--- src/rtl/fetch_stage_if.sv ---
// rtl/fetch_stage_if.sv - instruction-memory request/response bundle for the fetch stage
interface fetch_stage_if;
  logic        ihit;
  logic [31:0] imemload;
  logic        imemREN;
  logic [31:0] imemaddr;

  // fetch stage side: issues the request, consumes the returned word
  modport master (
    input  ihit,
    input  imemload,
    output imemREN,
    output imemaddr
  );

  // memory side: answers the request
  modport slave (
    output ihit,
    output imemload,
    input  imemREN,
    input  imemaddr
  );
endinterface

--- src/rtl/fetch_stage.sv ---
// rtl/fetch_stage.sv - PC register, instruction fetch and control-flow redirect
module fetch_stage #(
  parameter logic [31:0] PC_INIT = 32'h0000_0000,
  parameter int          WORD_W  = 32
) (
  input  logic                CLK,
  input  logic                RST,
  fetch_stage_if.master       imem,
  input  logic                stall,
  input  logic                beq_out_3,
  input  logic                bne_out_3,
  input  logic                zero_out_3,
  input  logic                j_out_3,
  input  logic                jal_out_3,
  input  logic                JR_out_3,
  input  logic [WORD_W-1:0]   pc_imm_out_3,
  input  logic [WORD_W-1:0]   pc_4_out_3,
  input  logic [25:0]         jumpAddr_out_3,
  input  logic [WORD_W-1:0]   rdat1_out_3,
  input  logic                halt_or_out_4,
  output logic [WORD_W-1:0]   instr_in_1,
  output logic [WORD_W-1:0]   pc_4_in_1,
  output logic                if_wen,
  output logic                flush
);

  typedef enum logic [1:0] {
    FETCH      = 2'd0,
    REDIR_PEND = 2'd1,
    HALTED     = 2'd2
  } state_t;

  state_t              state, next_state;
  logic [WORD_W-1:0]   pc, pc_next;
  logic [WORD_W-1:0]   pend_tgt, pend_next;
  logic                take_br;
  logic                redir;
  logic [WORD_W-1:0]   redir_tgt;
  logic                ren_c, wen_c, flush_c;
  logic                unused_pc4_lo;

  // only the region bits of the resolving PC+4 feed the jump target
  assign unused_pc4_lo = ^pc_4_out_3[WORD_W-5:0];

  // redirect decode: JR beats j/jal, which beats a taken branch
  always_comb begin
    take_br   = (beq_out_3 & zero_out_3) | (bne_out_3 & ~zero_out_3);
    redir     = JR_out_3 | j_out_3 | jal_out_3 | take_br;
    redir_tgt = pc_imm_out_3;
    if (JR_out_3) begin
      redir_tgt = rdat1_out_3;
    end else if (j_out_3 || jal_out_3) begin
      redir_tgt = {pc_4_out_3[WORD_W-1:WORD_W-4], jumpAddr_out_3, 2'b00};
    end
  end

  // next-state, next-PC and handshake outputs
  always_comb begin
    next_state = state;
    pc_next    = pc;
    pend_next  = pend_tgt;
    ren_c      = 1'b0;
    wen_c      = 1'b0;
    flush_c    = 1'b0;
    unique case (state)
      FETCH: begin
        ren_c = 1'b1;
        if (redir) begin
          flush_c = 1'b1;
          if (imem.ihit) begin
            pc_next = redir_tgt;
          end else begin
            // keep the outstanding request stable; remember where to go
            pend_next  = redir_tgt;
            next_state = REDIR_PEND;
          end
        end else if (imem.ihit && !stall) begin
          pc_next = pc + WORD_W'(4);
          wen_c   = 1'b1;
        end
      end
      REDIR_PEND: begin
        ren_c = 1'b1;
        if (redir) begin
          flush_c = 1'b1;
          if (imem.ihit) begin
            pc_next    = redir_tgt;
            next_state = FETCH;
          end else begin
            pend_next = redir_tgt;
          end
        end else if (imem.ihit) begin
          // the returning word belongs to the wrong path and is dropped
          pc_next    = pend_tgt;
          next_state = FETCH;
        end
      end
      HALTED: begin
        ren_c = 1'b0;
      end
      default: begin
        next_state = FETCH;
      end
    endcase
    if (halt_or_out_4) begin
      next_state = HALTED;
      pc_next    = pc;
      pend_next  = pend_tgt;
      wen_c      = 1'b0;
      flush_c    = 1'b0;
    end
    if (RST) begin
      ren_c   = 1'b0;
      wen_c   = 1'b0;
      flush_c = 1'b0;
    end
  end

  // state, PC and pending-target registers
  always_ff @(posedge CLK or posedge RST) begin
    if (RST) begin
      state    <= FETCH;
      pc       <= PC_INIT;
      pend_tgt <= '0;
    end else begin
      state    <= next_state;
      pc       <= pc_next;
      pend_tgt <= pend_next;
    end
  end

  assign imem.imemREN  = ren_c;
  assign imem.imemaddr = pc;
  assign if_wen        = wen_c;
  assign flush         = flush_c;
  assign pc_4_in_1     = pc + WORD_W'(4);
  assign instr_in_1    = imem.imemload;

endmodule

--- src/flat_wrapper.sv ---
// flat-port wrapper written by rule: the top's interface ports become plain ports
module fetch_stage_flat 
#(
  parameter logic [31:0] PC_INIT = 32'h0000_0000,
  parameter int          WORD_W  = 32
)
  (CLK, RST, stall, beq_out_3, bne_out_3, zero_out_3, j_out_3, jal_out_3, JR_out_3, pc_imm_out_3, pc_4_out_3, jumpAddr_out_3, rdat1_out_3, halt_or_out_4, instr_in_1, pc_4_in_1, if_wen, flush, imem_ihit, imem_imemload, imem_imemREN, imem_imemaddr);
  fetch_stage_if imem_i ();
  input  logic CLK;
  input  logic RST;
  input  logic stall;
  input  logic beq_out_3;
  input  logic bne_out_3;
  input  logic zero_out_3;
  input  logic j_out_3;
  input  logic jal_out_3;
  input  logic JR_out_3;
  input  logic [WORD_W-1:0] pc_imm_out_3;
  input  logic [WORD_W-1:0] pc_4_out_3;
  input  logic [25:0] jumpAddr_out_3;
  input  logic [WORD_W-1:0] rdat1_out_3;
  input  logic halt_or_out_4;
  output logic [WORD_W-1:0] instr_in_1;
  output logic [WORD_W-1:0] pc_4_in_1;
  output logic if_wen;
  output logic flush;
  input wire logic [$bits(imem_i.ihit)-1:0] imem_ihit;
  input wire logic [$bits(imem_i.imemload)-1:0] imem_imemload;
  output wire logic [$bits(imem_i.imemREN)-1:0] imem_imemREN;
  output wire logic [$bits(imem_i.imemaddr)-1:0] imem_imemaddr;
  assign imem_i.ihit = imem_ihit;
  assign imem_i.imemload = imem_imemload;
  assign imem_imemREN = imem_i.imemREN;
  assign imem_imemaddr = imem_i.imemaddr;
  fetch_stage #(.PC_INIT(PC_INIT), .WORD_W(WORD_W)) u_core (.CLK(CLK), .RST(RST), .imem(imem_i), .stall(stall), .beq_out_3(beq_out_3), .bne_out_3(bne_out_3), .zero_out_3(zero_out_3), .j_out_3(j_out_3), .jal_out_3(jal_out_3), .JR_out_3(JR_out_3), .pc_imm_out_3(pc_imm_out_3), .pc_4_out_3(pc_4_out_3), .jumpAddr_out_3(jumpAddr_out_3), .rdat1_out_3(rdat1_out_3), .halt_or_out_4(halt_or_out_4), .instr_in_1(instr_in_1), .pc_4_in_1(pc_4_in_1), .if_wen(if_wen), .flush(flush));
endmodule
--- config.mk ---
export PLATFORM = asap7
export DESIGN_NAME = fetch_stage_flat
export DESIGN_NICKNAME = d
export VERILOG_FILES = /design/src/rtl/fetch_stage_if.sv /design/src/rtl/fetch_stage.sv /design/src/flat_wrapper.sv
export SDC_FILE = /design/constraint.sdc
export NUM_CORES = 1
export LEC_CHECK = 0
export BUFFER_PORTS_ARGS = -buffer_cell BUFx3_ASAP7_75t_R
export CAP_MARGIN = 20
export CORE_MARGIN = 2.5
export CORE_UTILIZATION = 54
export CORNER = BC
export CTS_CLUSTER_SIZE = 16
export DETAILED_ROUTE_END_ITERATION = 10
export MAX_ROUTING_LAYER = M5
export PLACE_DENSITY = 0.89
export SLEW_MARGIN = 30
export SYNTH_ARGS = -nofsm -noshare
export SYNTH_HDL_FRONTEND = slang
export SYNTH_SLANG_ARGS = --single-unit
--- constraint.sdc ---
# times in ps, capacitances in fF
create_clock -name CLK -period 765 [get_ports CLK]
set_input_delay 38.25 -clock CLK [delete_from_list [all_inputs] [get_ports CLK]]
set_output_delay 38.25 -clock CLK [all_outputs]
set_load 5 [all_outputs]
# Yosys cells after proc, flatten, opt, wreduce, memory -nomap -nowiden
# Cells that the tools add are included.
totals:
  register_bits: 66
  inputBits: 165
  word_cells: 54
classes:
  n_addsub: 1
  n_eq_ne: 8
  n_mux: 24
  bitwise_logic: 9
  n_reduce_logical: 9
op_table:
  columns: ["operator", "count"]
  rows:
  - ["$mux W32", 7]
  - ["$pmux W32 S2", 1]
  - ["$add A32 B3 Y32 const B", 1]
  - ["$reduce_and A4 Y1", 3]
  - ["$mux W1", 11]
  - ["$mux W2", 4]
  - ["$ne A3 B2 Y1 const B", 2]
  - ["$ne A3 B3 Y1 const B", 2]
  - ["$pmux W2 S3", 1]
  - ["$or A1 B1 Y1", 4]
  - ["$ne A3 B1 Y1 const B", 1]
  - ["$not A1 Y1", 3]
  - ["$and A1 B1 Y1", 2]
  - ["$eq A2 B1 Y1 const B", 1]
  - ["$eq A2 B2 Y1 const B", 1]
  - ["$logic_not A2 Y1", 1]
  - ["$ne A2 B2 Y1 const B", 1]
  - ["$reduce_bool A2 Y1", 1]
  - ["$reduce_or A2 Y1", 1]
  - ["$logic_and A1 B1 Y1", 1]
  - ["$logic_not A1 Y1", 1]
  - ["$logic_or A1 B1 Y1", 1]

# Logic depth before layout (Yosys ltp)
# Gate-level depths: netlist of the first run.
depth:
  depth_word: 8
  ltp_mapped: 9
  depth_no_buf: 6

# Worst setup path before layout of the first run
# No wires, ideal clock.
synth_timing:
  path_kind: "in2out"
  startpoint: "in RST"
  endpoint: "out if_wen"
  arrival_ps: 264.4
  setup_slack_ps: 462.4
  path_stages: 3
  n_path_buf: 0
  path_cell_list: "INVx1 > AND2x2 > AND4x1"
synth_between:
  elab_chain_len: 1
synth_rtl:
  columns: ["item", "line", "rtl"]
  rows:
  - ["start: declaration", "flat_wrapper.sv:10", "input logic RST;"]
  - ["$mux W1", "fetch_stage.sv:112", "if (RST) begin"]
  - ["end: declaration", "flat_wrapper.sv:25", "output logic if_wen;"]
# Every way passes these cells.

# Worst setup path after layout of the first run
layout_timing:
  startpoint: "reg u_core.pc[2] (netlist: u_core.imem.imemaddr[2])"
  endpoint: "out pc_4_in_1[31]"
layout_between:
  elab_chain_len: 1
layout_rtl:
  columns: ["item", "line", "rtl"]
  rows:
  - ["start: declaration", "fetch_stage.sv:34", "logic [WORD_W-1:0] pc, pc_next;"]
  - ["start signal: assignment", "fetch_stage.sv:127", "pc <= pc_next;"]
  - ["$add A32 B3 Y32", "fetch_stage.sv:136", "assign pc_4_in_1 = pc + WORD_W'(4);"]
  - ["end: declaration", "flat_wrapper.sv:24", "output logic [WORD_W-1:0] pc_4_in_1;"]
# Every way passes these cells.

==> results of run 1 <==
==> synthesized netlist by cell type <==
cell / count
OA222x2: 3
OA21x2: 15
DFFASRHQNx1: 66
BUFx2: 79
OAI21x1: 24
AO22x1: 3
AOI22x1: 11
XOR2x2: 1
AND2x2: 53
OR4x1: 13
AO21x1: 42
BUFx3: 1
OR3x1: 38
OR5x1: 5
INVx1: 48
OAI22x1: 8
AO221x1: 11
BUFx6f: 1
AO211x2: 1
AOI211x1: 20
OA211x2: 17
XNOR2x2: 20
NOR2x1: 15
OA22x2: 6
OR2x2: 13
AO32x1: 4
AOI221x1: 1
TIEHIx1: 1
AND4x1: 2
AOI21x1: 33
AND3x1: 49
NAND2x1: 16
==> cell type report <==
| cell class | instances | area [sq um] | share of cell area |
|---|---|---|---|
| Multi-Input combinational cell | 424 | 46.0 | 0.477 |
| Inverter | 48 | 2.11 | 0.0219 |
| Timing Repair Buffer | 179 | 16.2 | 0.168 |
| Clock buffer | 13 | 1.41 | 0.0147 |
| Tie cell | 66 | 2.89 | 0.0300 |
| Tap cell | 88 | 2.57 | 0.0266 |
| Sequential cell | 66 | 25.0 | 0.260 |
| Clock inverter | 2 | 0.146 | 0.00151 |
==> power groups by stage <==
stage	Clock (uW)	Sequential, uW	Combinational, uW
finish	90.3	99.6	61.3
floorplan	0	103	48.1
global placement	0	103	58.1
CTS	90.2	100	58.9
detailed placement	0	103	58.9
global route	93.9	99.6	63.8
==> layout by cell type, fill, tap and decap left out, drive strengths merged, types with 2 or more instances in the layout <==
cell type and n:
XNOR2 20, OR4 13, OR5 5, INV 50, AND2 53, AO221 11, AND3 49, OA211 17
NOR2 15, AOI21 33, AND4 2, OA21 15, TIEHI 66, AO32 4, BUF 192, OR3 38
AO21 42, OAI21 24, OAI22 8, DFFASRHQN 66, AO22 3, NAND2 16, OR2 13, AOI22 11
OA222 3, AOI211 20, OA22 6
==> worst max-delay path, stage by stage, from the launching register on <==
cell and delay (ps):
DFFASRHQNx1 61, OR5x1 55, OR5x1 52, OR4x1 46, NOR2x1 19, XNOR2x2 28
BUFx3 17
==> metrics by stage <==
stage               std cells  cell area [sq um]  total power, uW
finish                    886               96.4              251
global route              886               96.4              257
CTS                       881               95.4              249
detailed placement        866               93.8              162
global placement          866               93.8              161
floorplan                 685               82.0              151
==> final timing paths <==
path / start / to / slack [ps] / cells after the start
setup / recovery: u_core.imem.imemaddr[2]$_DFFE_PP0P_ / pc_4_in_1[31] / 397 / 6
hold / removal: rdat1_out_3[5] / u_core.pend_tgt[5]$_DFFE_PP0P_ / 7 / 3
setup reg to reg: u_core.imem.imemaddr[2]$_DFFE_PP0P_ / u_core.imem.imemaddr[27]$_DFFE_PP0P_ / 456 / 6
hold reg to reg: u_core.pend_tgt[9]$_DFFE_PP0P_ / u_core.pend_tgt[9]$_DFFE_PP0P_ / 38 / 1
max in group asynchronous: RST / u_core.imem.imemaddr[3]$_DFFE_PP0P_ / 674 / 5
min in group asynchronous: RST / u_core.state[1]$_DFFE_PP0P_ / 14 / 3
==> logic make-up (layout without fill, tap and decap cells) <==
group,after synthesis,after routing,synth area share
other,1,66,0.000553
AOI/OAI and AO/OA,199,199,0.308
and+or+nand+nor,204,204,0.230
xor gates and xnor gates,21,21,0.0426
buffers and inverters,129,242,0.102
DFF,66,66,0.316
==> sequential cells by signal (all words and copies together) (netlist names) <==
name,count
u_core.imem.imemaddr,32
u_core.pend_tgt,32
u_core.state,2
==> layer usage <==
| layer | global-route usage | vias up | routed length [um] |
|---|---|---|---|
| M4 | 0.0714 | 151 | 505 |
| M1 | - | 2452 | - |
| M3 | 0.163 | 653 | 993 |
| M5 | 0.0356 | 0 | 125 |
| M6 | - | 0 | 0 |
| M7 | - | - | 0 |
| M2 | 0.186 | 3538 | 708 |
==> repair_timing <==
item	in CTS	in global routing
hold endpoints to repair	0	2
endpoints found under the setup margin	0	0
hold buffers	0	1
==> metrics.md, run 1 <==
| Metric | Value |
|---|---|
| Post-Syn Area per Cell | `0.128 sq um` |
| I/O Pins | `264` |
| Sink Count | `66` |
| H-tree levels | `3` |
| Endpoints failing setup | `0` |
| Data arrival, critical path | `330 ps` |
| Synthesized flop and latch total | `66` |
| Fin nets | `959` |
| Critical Path End Type | `output pin` |
| Logic gate share of total power | `0.244` |
| Core area | `143 sq um` |
| Clk pwr share | `0.359` |
| Fraction of final layout cells sized beyond drive strength 1 | `0.406` |
| Clk root buf | `BUFx4` |
| Worst Path Required | `727 ps` |
| CTS tree | `built` |
| Count of pins over their slew limit | `0` |
| Final WL | `2330 um` |
| Clock transition at the registers of the reported paths | `16 ps` |
| Row count | `44` |
| Iter 0 DRT Violations | `203` |
| Die footprint | `293 sq um` |
| Post-route setup TNS | `0 ps` |
| Slew HR | `0.512` |
| Part of the power in registers | `0.397` |
| Worst Path Max Fanout | `8` |
| Net switching power | `76.5 uW` |
| Ant diodes | `0` |
| Drt pass-1 iters | `4` |
| Post-synth top area share | `0.316` |
| Worst slew pin tran | `156 ps` |
| First-pass GRT wire length | `3490 um` |
| Mapped Cells | `620` |
| VDD IR max | `819 uV` |
| Min cycle time layout | `368 ps` |
| Period utilisation layout | `0.481` |
| Status | `completed` |
| RSZ-0062 raised after global routing | `no` |
| Post-synth design cell area | `79.1 sq um` |
| Post-CTS setup buffers | `0` |
| CTS Buf Count | `9` |
| Hold Vio Cnt, Final | `0` |
| Die width | `17.1 um` |
| Fillers | `715` |
| Cell accounting for the most synthesized area | `DFFASRHQNx1` |
| Type of the worst min-delay path | `input port to register` |
| Overall routing resource usage | `0.120` |
| Clock Latency Late Sink | `47 ps` |
| Routed WL per cell | `2.63 um` |
| Post-synthesis cell type count | `32` |
| Pleak | `0.0637 uW` |
| Max-cap violations | `0` |
| Detailed Place HPWL | `1880 um` |
| Vias in the first global route | `6145` |
| Cell-internal power | `175 uW` |
| Pre-CTS setup slack | `396 ps` |
| Area Overhead vs Synth | `21.8%` |
| Net Sw Frac | `0.304` |
| Fin worst setup slack | `397 ps` |
| Post-CTS sizing | `0` |
| Pin count of the biggest net entering global routing | `68` |
| Crit Path Category | `register to output pin` |
| Fin util | `0.674` |
| Initial Util | `0.553` |
| GPL Wtd Cong | `0.634` |
| Antenna Violating Nets Remaining | `0` |
| Power Dens Cells | `2610 nW/um^2` |
| Sequential-to-total area share from yosys stat | `0.316` |
| Maximum root-to-sink buffer count | `2` |
| CP Launch Type | `register` |
| Die Ht | `17.1 um` |
| Synth warn | `1` |
| IO buf count | `171` |
| Vias per cell | `7.67` |
| WHS | `6.83 ps` |
| Fmax achieved | `2720 MHz` |
| Clock skew | `2.82 ps` |
| Total gr overflow | `0` |
| DRC viols | `0` |
| Via count | `6794` |
| Ranking of synthesized cells by area | `DFFASRHQNx1 (32%), BUFx2 (7.3%), AND2x2 (5.9%)` |
Power figures use the tool's default switching activity.
==> run 2: changes to the inputs <==
Settings changed: ABC_AREA from default to 1, CORE_UTILIZATION 54 to 47, PLACE_DENSITY 0.89 to 0.8.
Clock period 765 ps to 330 ps, I/O delays scaled along.
==> metrics.md, run 2 <==
| Metric | Value |
|---|---|
| Fmax achieved | `3390 MHz` |
| WHS | `2.05 ps (-4.78 ps)` |
| Synth warn | `1 (unchanged)` |
| Max-cap violations | `0 (unchanged)` |
| Via count | `7670 (+13%)` |
| Iter 0 DRT Violations | `213 (+4.9%)` |
| Logic gate share of total power | `0.516 (+0.272)` |
| Post-CTS sizing | `0 (unchanged)` |
| CTS tree | `built` |
| I/O Pins | `264 (unchanged)` |
| Pleak | `0.0614 uW (-3.5%)` |
| Routed M3 length | `1120 um (+12%)` |
| Post-synth top area share | `0.269 (-0.0468)` |
| Ranking of synthesized cells by area | `DFFASRHQNx1 (27%), NAND2x1 (11%), NOR2x1 (10%)` |
| Slew HR | `0.509 (-0.00329)` |
| Mapped Cells | `779 (+26%)` |
| CP Launch Type | `register` |
| Part of the power in registers | `0.311 (-0.086)` |
| Critical Path End Type | `output pin` |
| Row count | `51 (+16%)` |
| Commonest non-fill, non-tap cells in the layout | `BUFx3 (183), NAND2x1 (116), NOR2x1 (109), INVx1 (75), AO21x1 (69)` |
| Data arrival, critical path | `278 ps (-51 ps)` |
| Post-synthesis cell type count | `30 (-6.3%)` |
| Overall routing resource usage | `0.111 (-0.00856)` |
| Dpl cell area | `108 sq um (+16%)` |
| Pin count of the biggest net entering global routing | `67 (-1.5%)` |
| Count of pins over their slew limit | `0 (unchanged)` |
| Power Dens Cells | `11000 nW/um^2 (+320%)` |
| Cell-internal power | `693 uW (+300%)` |
| WL M4 | `457 um (-9.5%)` |
| Clk pwr share | `0.173 (-0.186)` |
| Die footprint | `363 sq um (+24%)` |
| Detailed Place HPWL | `2060 um (+9.7%)` |
| Critical Path, Cell by Cell | `NOR2x1 -> NAND2x2 -> NOR2x1 -> NAND2x2 -> NOR2x1 -> NAND2x1 -> AND2x2 -> BUFx3` |
| Total gr overflow | `0 (unchanged)` |
| Placed Cells | `1054 (+22%)` |
| Clock skew | `4.04 ps (+1.22 ps)` |
| Net Sw Frac | `0.454 (+0.149)` |
| Drt pass-1 iters | `4 (unchanged)` |
| CP max-delay cell | `DFFASRHQNx1` |
| Post-synth design cell area | `92.9 sq um (+17%)` |
| Vias in the first global route | `7113 (+16%)` |
| Finished Layout Cells | `1136 (+28%)` |
| Post-CTS setup buffers | `0 (unchanged)` |
| Sequential-to-total area share from yosys stat | `0.269 (-0.0468)` |
| Maximum root-to-sink buffer count | `2 (unchanged)` |
| Antenna Violating Nets Remaining | `0 (unchanged)` |
| Die width | `19.1 um (+11%)` |
| Clock transition at the registers of the reported paths | `18 ps (+2 ps)` |
| Worst Path Max Fanout | `6 (-2)` |
| Fin nets | `1194 (+25%)` |
| Cell accounting for the most synthesized area | `DFFASRHQNx1` |
| Net switching power | `576 uW (+650%)` |
| DRC viols | `0 (unchanged)` |
| Final instance area | `115 sq um (+19%)` |
| Fraction of final layout cells sized beyond drive strength 1 | `0.330 (-0.0762)` |
| CP peak stage delay | `56 ps (-5 ps)` |
| Crit Path Category | `register to output pin` |
| Top-count cell post-synth | `NAND2x1` |
| Initial Util | `0.482 (-0.0708)` |
| Hold_buf cts | `66 (+66)` |
| Post-route setup TNS | `0 ps (unchanged)` |
| Hold Vio Cnt, Final | `0 (unchanged)` |
| Commonest non-fill, non-tap cell in the layout | `BUFx3` |
| Ant diodes | `0 (unchanged)` |
| Most frequently used flop master after synthesis | `DFFASRHQNx1` |
| Post-synth ARST share | `1.00 (unchanged)` |
| Routed WL per cell | `2.28 um (-13%)` |
| Post-Syn Area per Cell | `0.119 sq um (-6.6%)` |
| Synthesized flop and latch total | `66 (unchanged)` |
| Clock Latency Late Sink | `48 ps (about the same)` |
| CTS Buf Count | `9 (unchanged)` |
| Type of the worst min-delay path | `input port to register` |
| Clk root buf | `BUFx4` |
| Min cycle time layout | `295 ps` |
| Core area | `193 sq um (+35%)` |
| VDD IR max | `3300 uV (+300%)` |
| CP dominant cell by count | `NOR2x1` |
| Endpoints failing setup | `0 (unchanged)` |
| Sink Count | `66 (unchanged)` |
| Die Ht | `19.1 um (+11%)` |
| Period utilisation layout | `0.893` |
| First-pass GRT wire length | `3980 um (+14%)` |
| Area Overhead vs Synth | `23.7%` |
| GPL Wtd Cong | `0.631 (-0.49%)` |
| IO buf count | `171 (unchanged)` |
| Synth top cells by count | `NAND2x1 (116), NOR2x1 (109), INVx1 (76)` |
| WL M2 | `902 um (+27%)` |
| H-tree levels | `3 (unchanged)` |
| Final WL | `2590 um (+11%)` |
| Vias per cell | `6.75 (-12%)` |
| Worst Path Required | `314 ps (-413 ps)` |
| RSZ-0062 raised after global routing | `no` |
| Worst slew pin tran | `157 ps (+1.05 ps)` |
| Status | `completed` |
## run 2: cell count changes in the layout (fill, tap and decap cells not counted), sizes merged, moves of 27 or more
cell | previous run | this run
AND3 | 49 | 4
AO21 | 42 | 69
AOI21 | 33 | 63
BUF | 192 | 262
INV | 50 | 84
NAND2 | 16 | 121
NOR2 | 15 | 112
OAI21 | 24 | 68
OR3 | 38 | 0
## run 2: path summary, 6_finish.rpt
check	start	endpoint	slack [ps]	cells past startpoint
min in group asynchronous	RST	u_core.pend_tgt[0]$_DFFE_PP0P_	12	3
worst min-delay path	pc_imm_out_3[11]	u_core.pend_tgt[11]$_DFFE_PP0P_	2	4
max in group asynchronous	RST	u_core.imem.imemaddr[19]$_DFFE_PP0P_	281	3
worst max-delay path	u_core.imem.imemaddr[2]$_DFFE_PP0P_	pc_4_in_1[31]	35	8
worst min register to register	u_core.imem.imemaddr[1]$_DFFE_PP0P_	u_core.imem.imemaddr[1]$_DFFE_PP0P_	39	1
worst max register to register	u_core.state[1]$_DFFE_PP0P_	u_core.imem.imemaddr[4]$_DFFE_PP0P_	70	8
## run 2: through the flow
stage / utilization / setup WS [ps] / power, uW
5_1_grt: 0.597 / 25.7 / 1310
3_5_place_dp: 0.563 / 59.3 / 1040
4_1_cts: 0.597 / 35.4 / 1270
2_1_floorplan: - / 99.1 / 877
6_report: 0.597 / 35.2 / 1270
3_3_place_gp: 0.563 / 63.7 / 1030
## run 2: critical path: cells and delay by family, from the launching register on
kind	cells	cell delay (ps)
AND/OR/NAND/NOR	7	153
flip-flops	1	56
buffers and inverters	1	16
## run 2: cell families (layout without fill, tap and decap cells)
family          Yosys count  count (layout)  synth area share
simple gates            305             305             0.310
compound gates          239             239             0.290
buf+inv                 156             346             0.109
flops                    66              66             0.269
xor+xnor                 12              12            0.0207
other cells               1              66          0.000471
## run 2: metal layers
metal  GRT usage  vias up  part of all wire
M3         0.153      573              0.43
M4        0.0567      148              0.18
M1             -     2920                 -
M2         0.188     4029              0.35
M5        0.0225        0             0.044
M7             -        -                 0
M6             -        0                 0
## run 2: cell type report
class	instances	area [sq um]
repair buffers	251	21.1
clock buffers	11	1.17
flip-flops and latches	66	25.0
inverters	79	3.60
multi-input cells	556	57.7
fillers	1034	77.7
tie cells	66	2.89
well taps	102	2.97
clock inverters	5	0.467
## run 2: power groups by stage
stage | registers (uW) | logic (uW) | clock network (uW)
2_1_floorplan | 387 | 489 | 0
3_3_place_gp | 400 | 632 | 0
3_5_place_dp | 401 | 636 | 0
4_1_cts | 394 | 659 | 218
5_1_grt | 398 | 684 | 228
6_report | 395 | 655 | 219
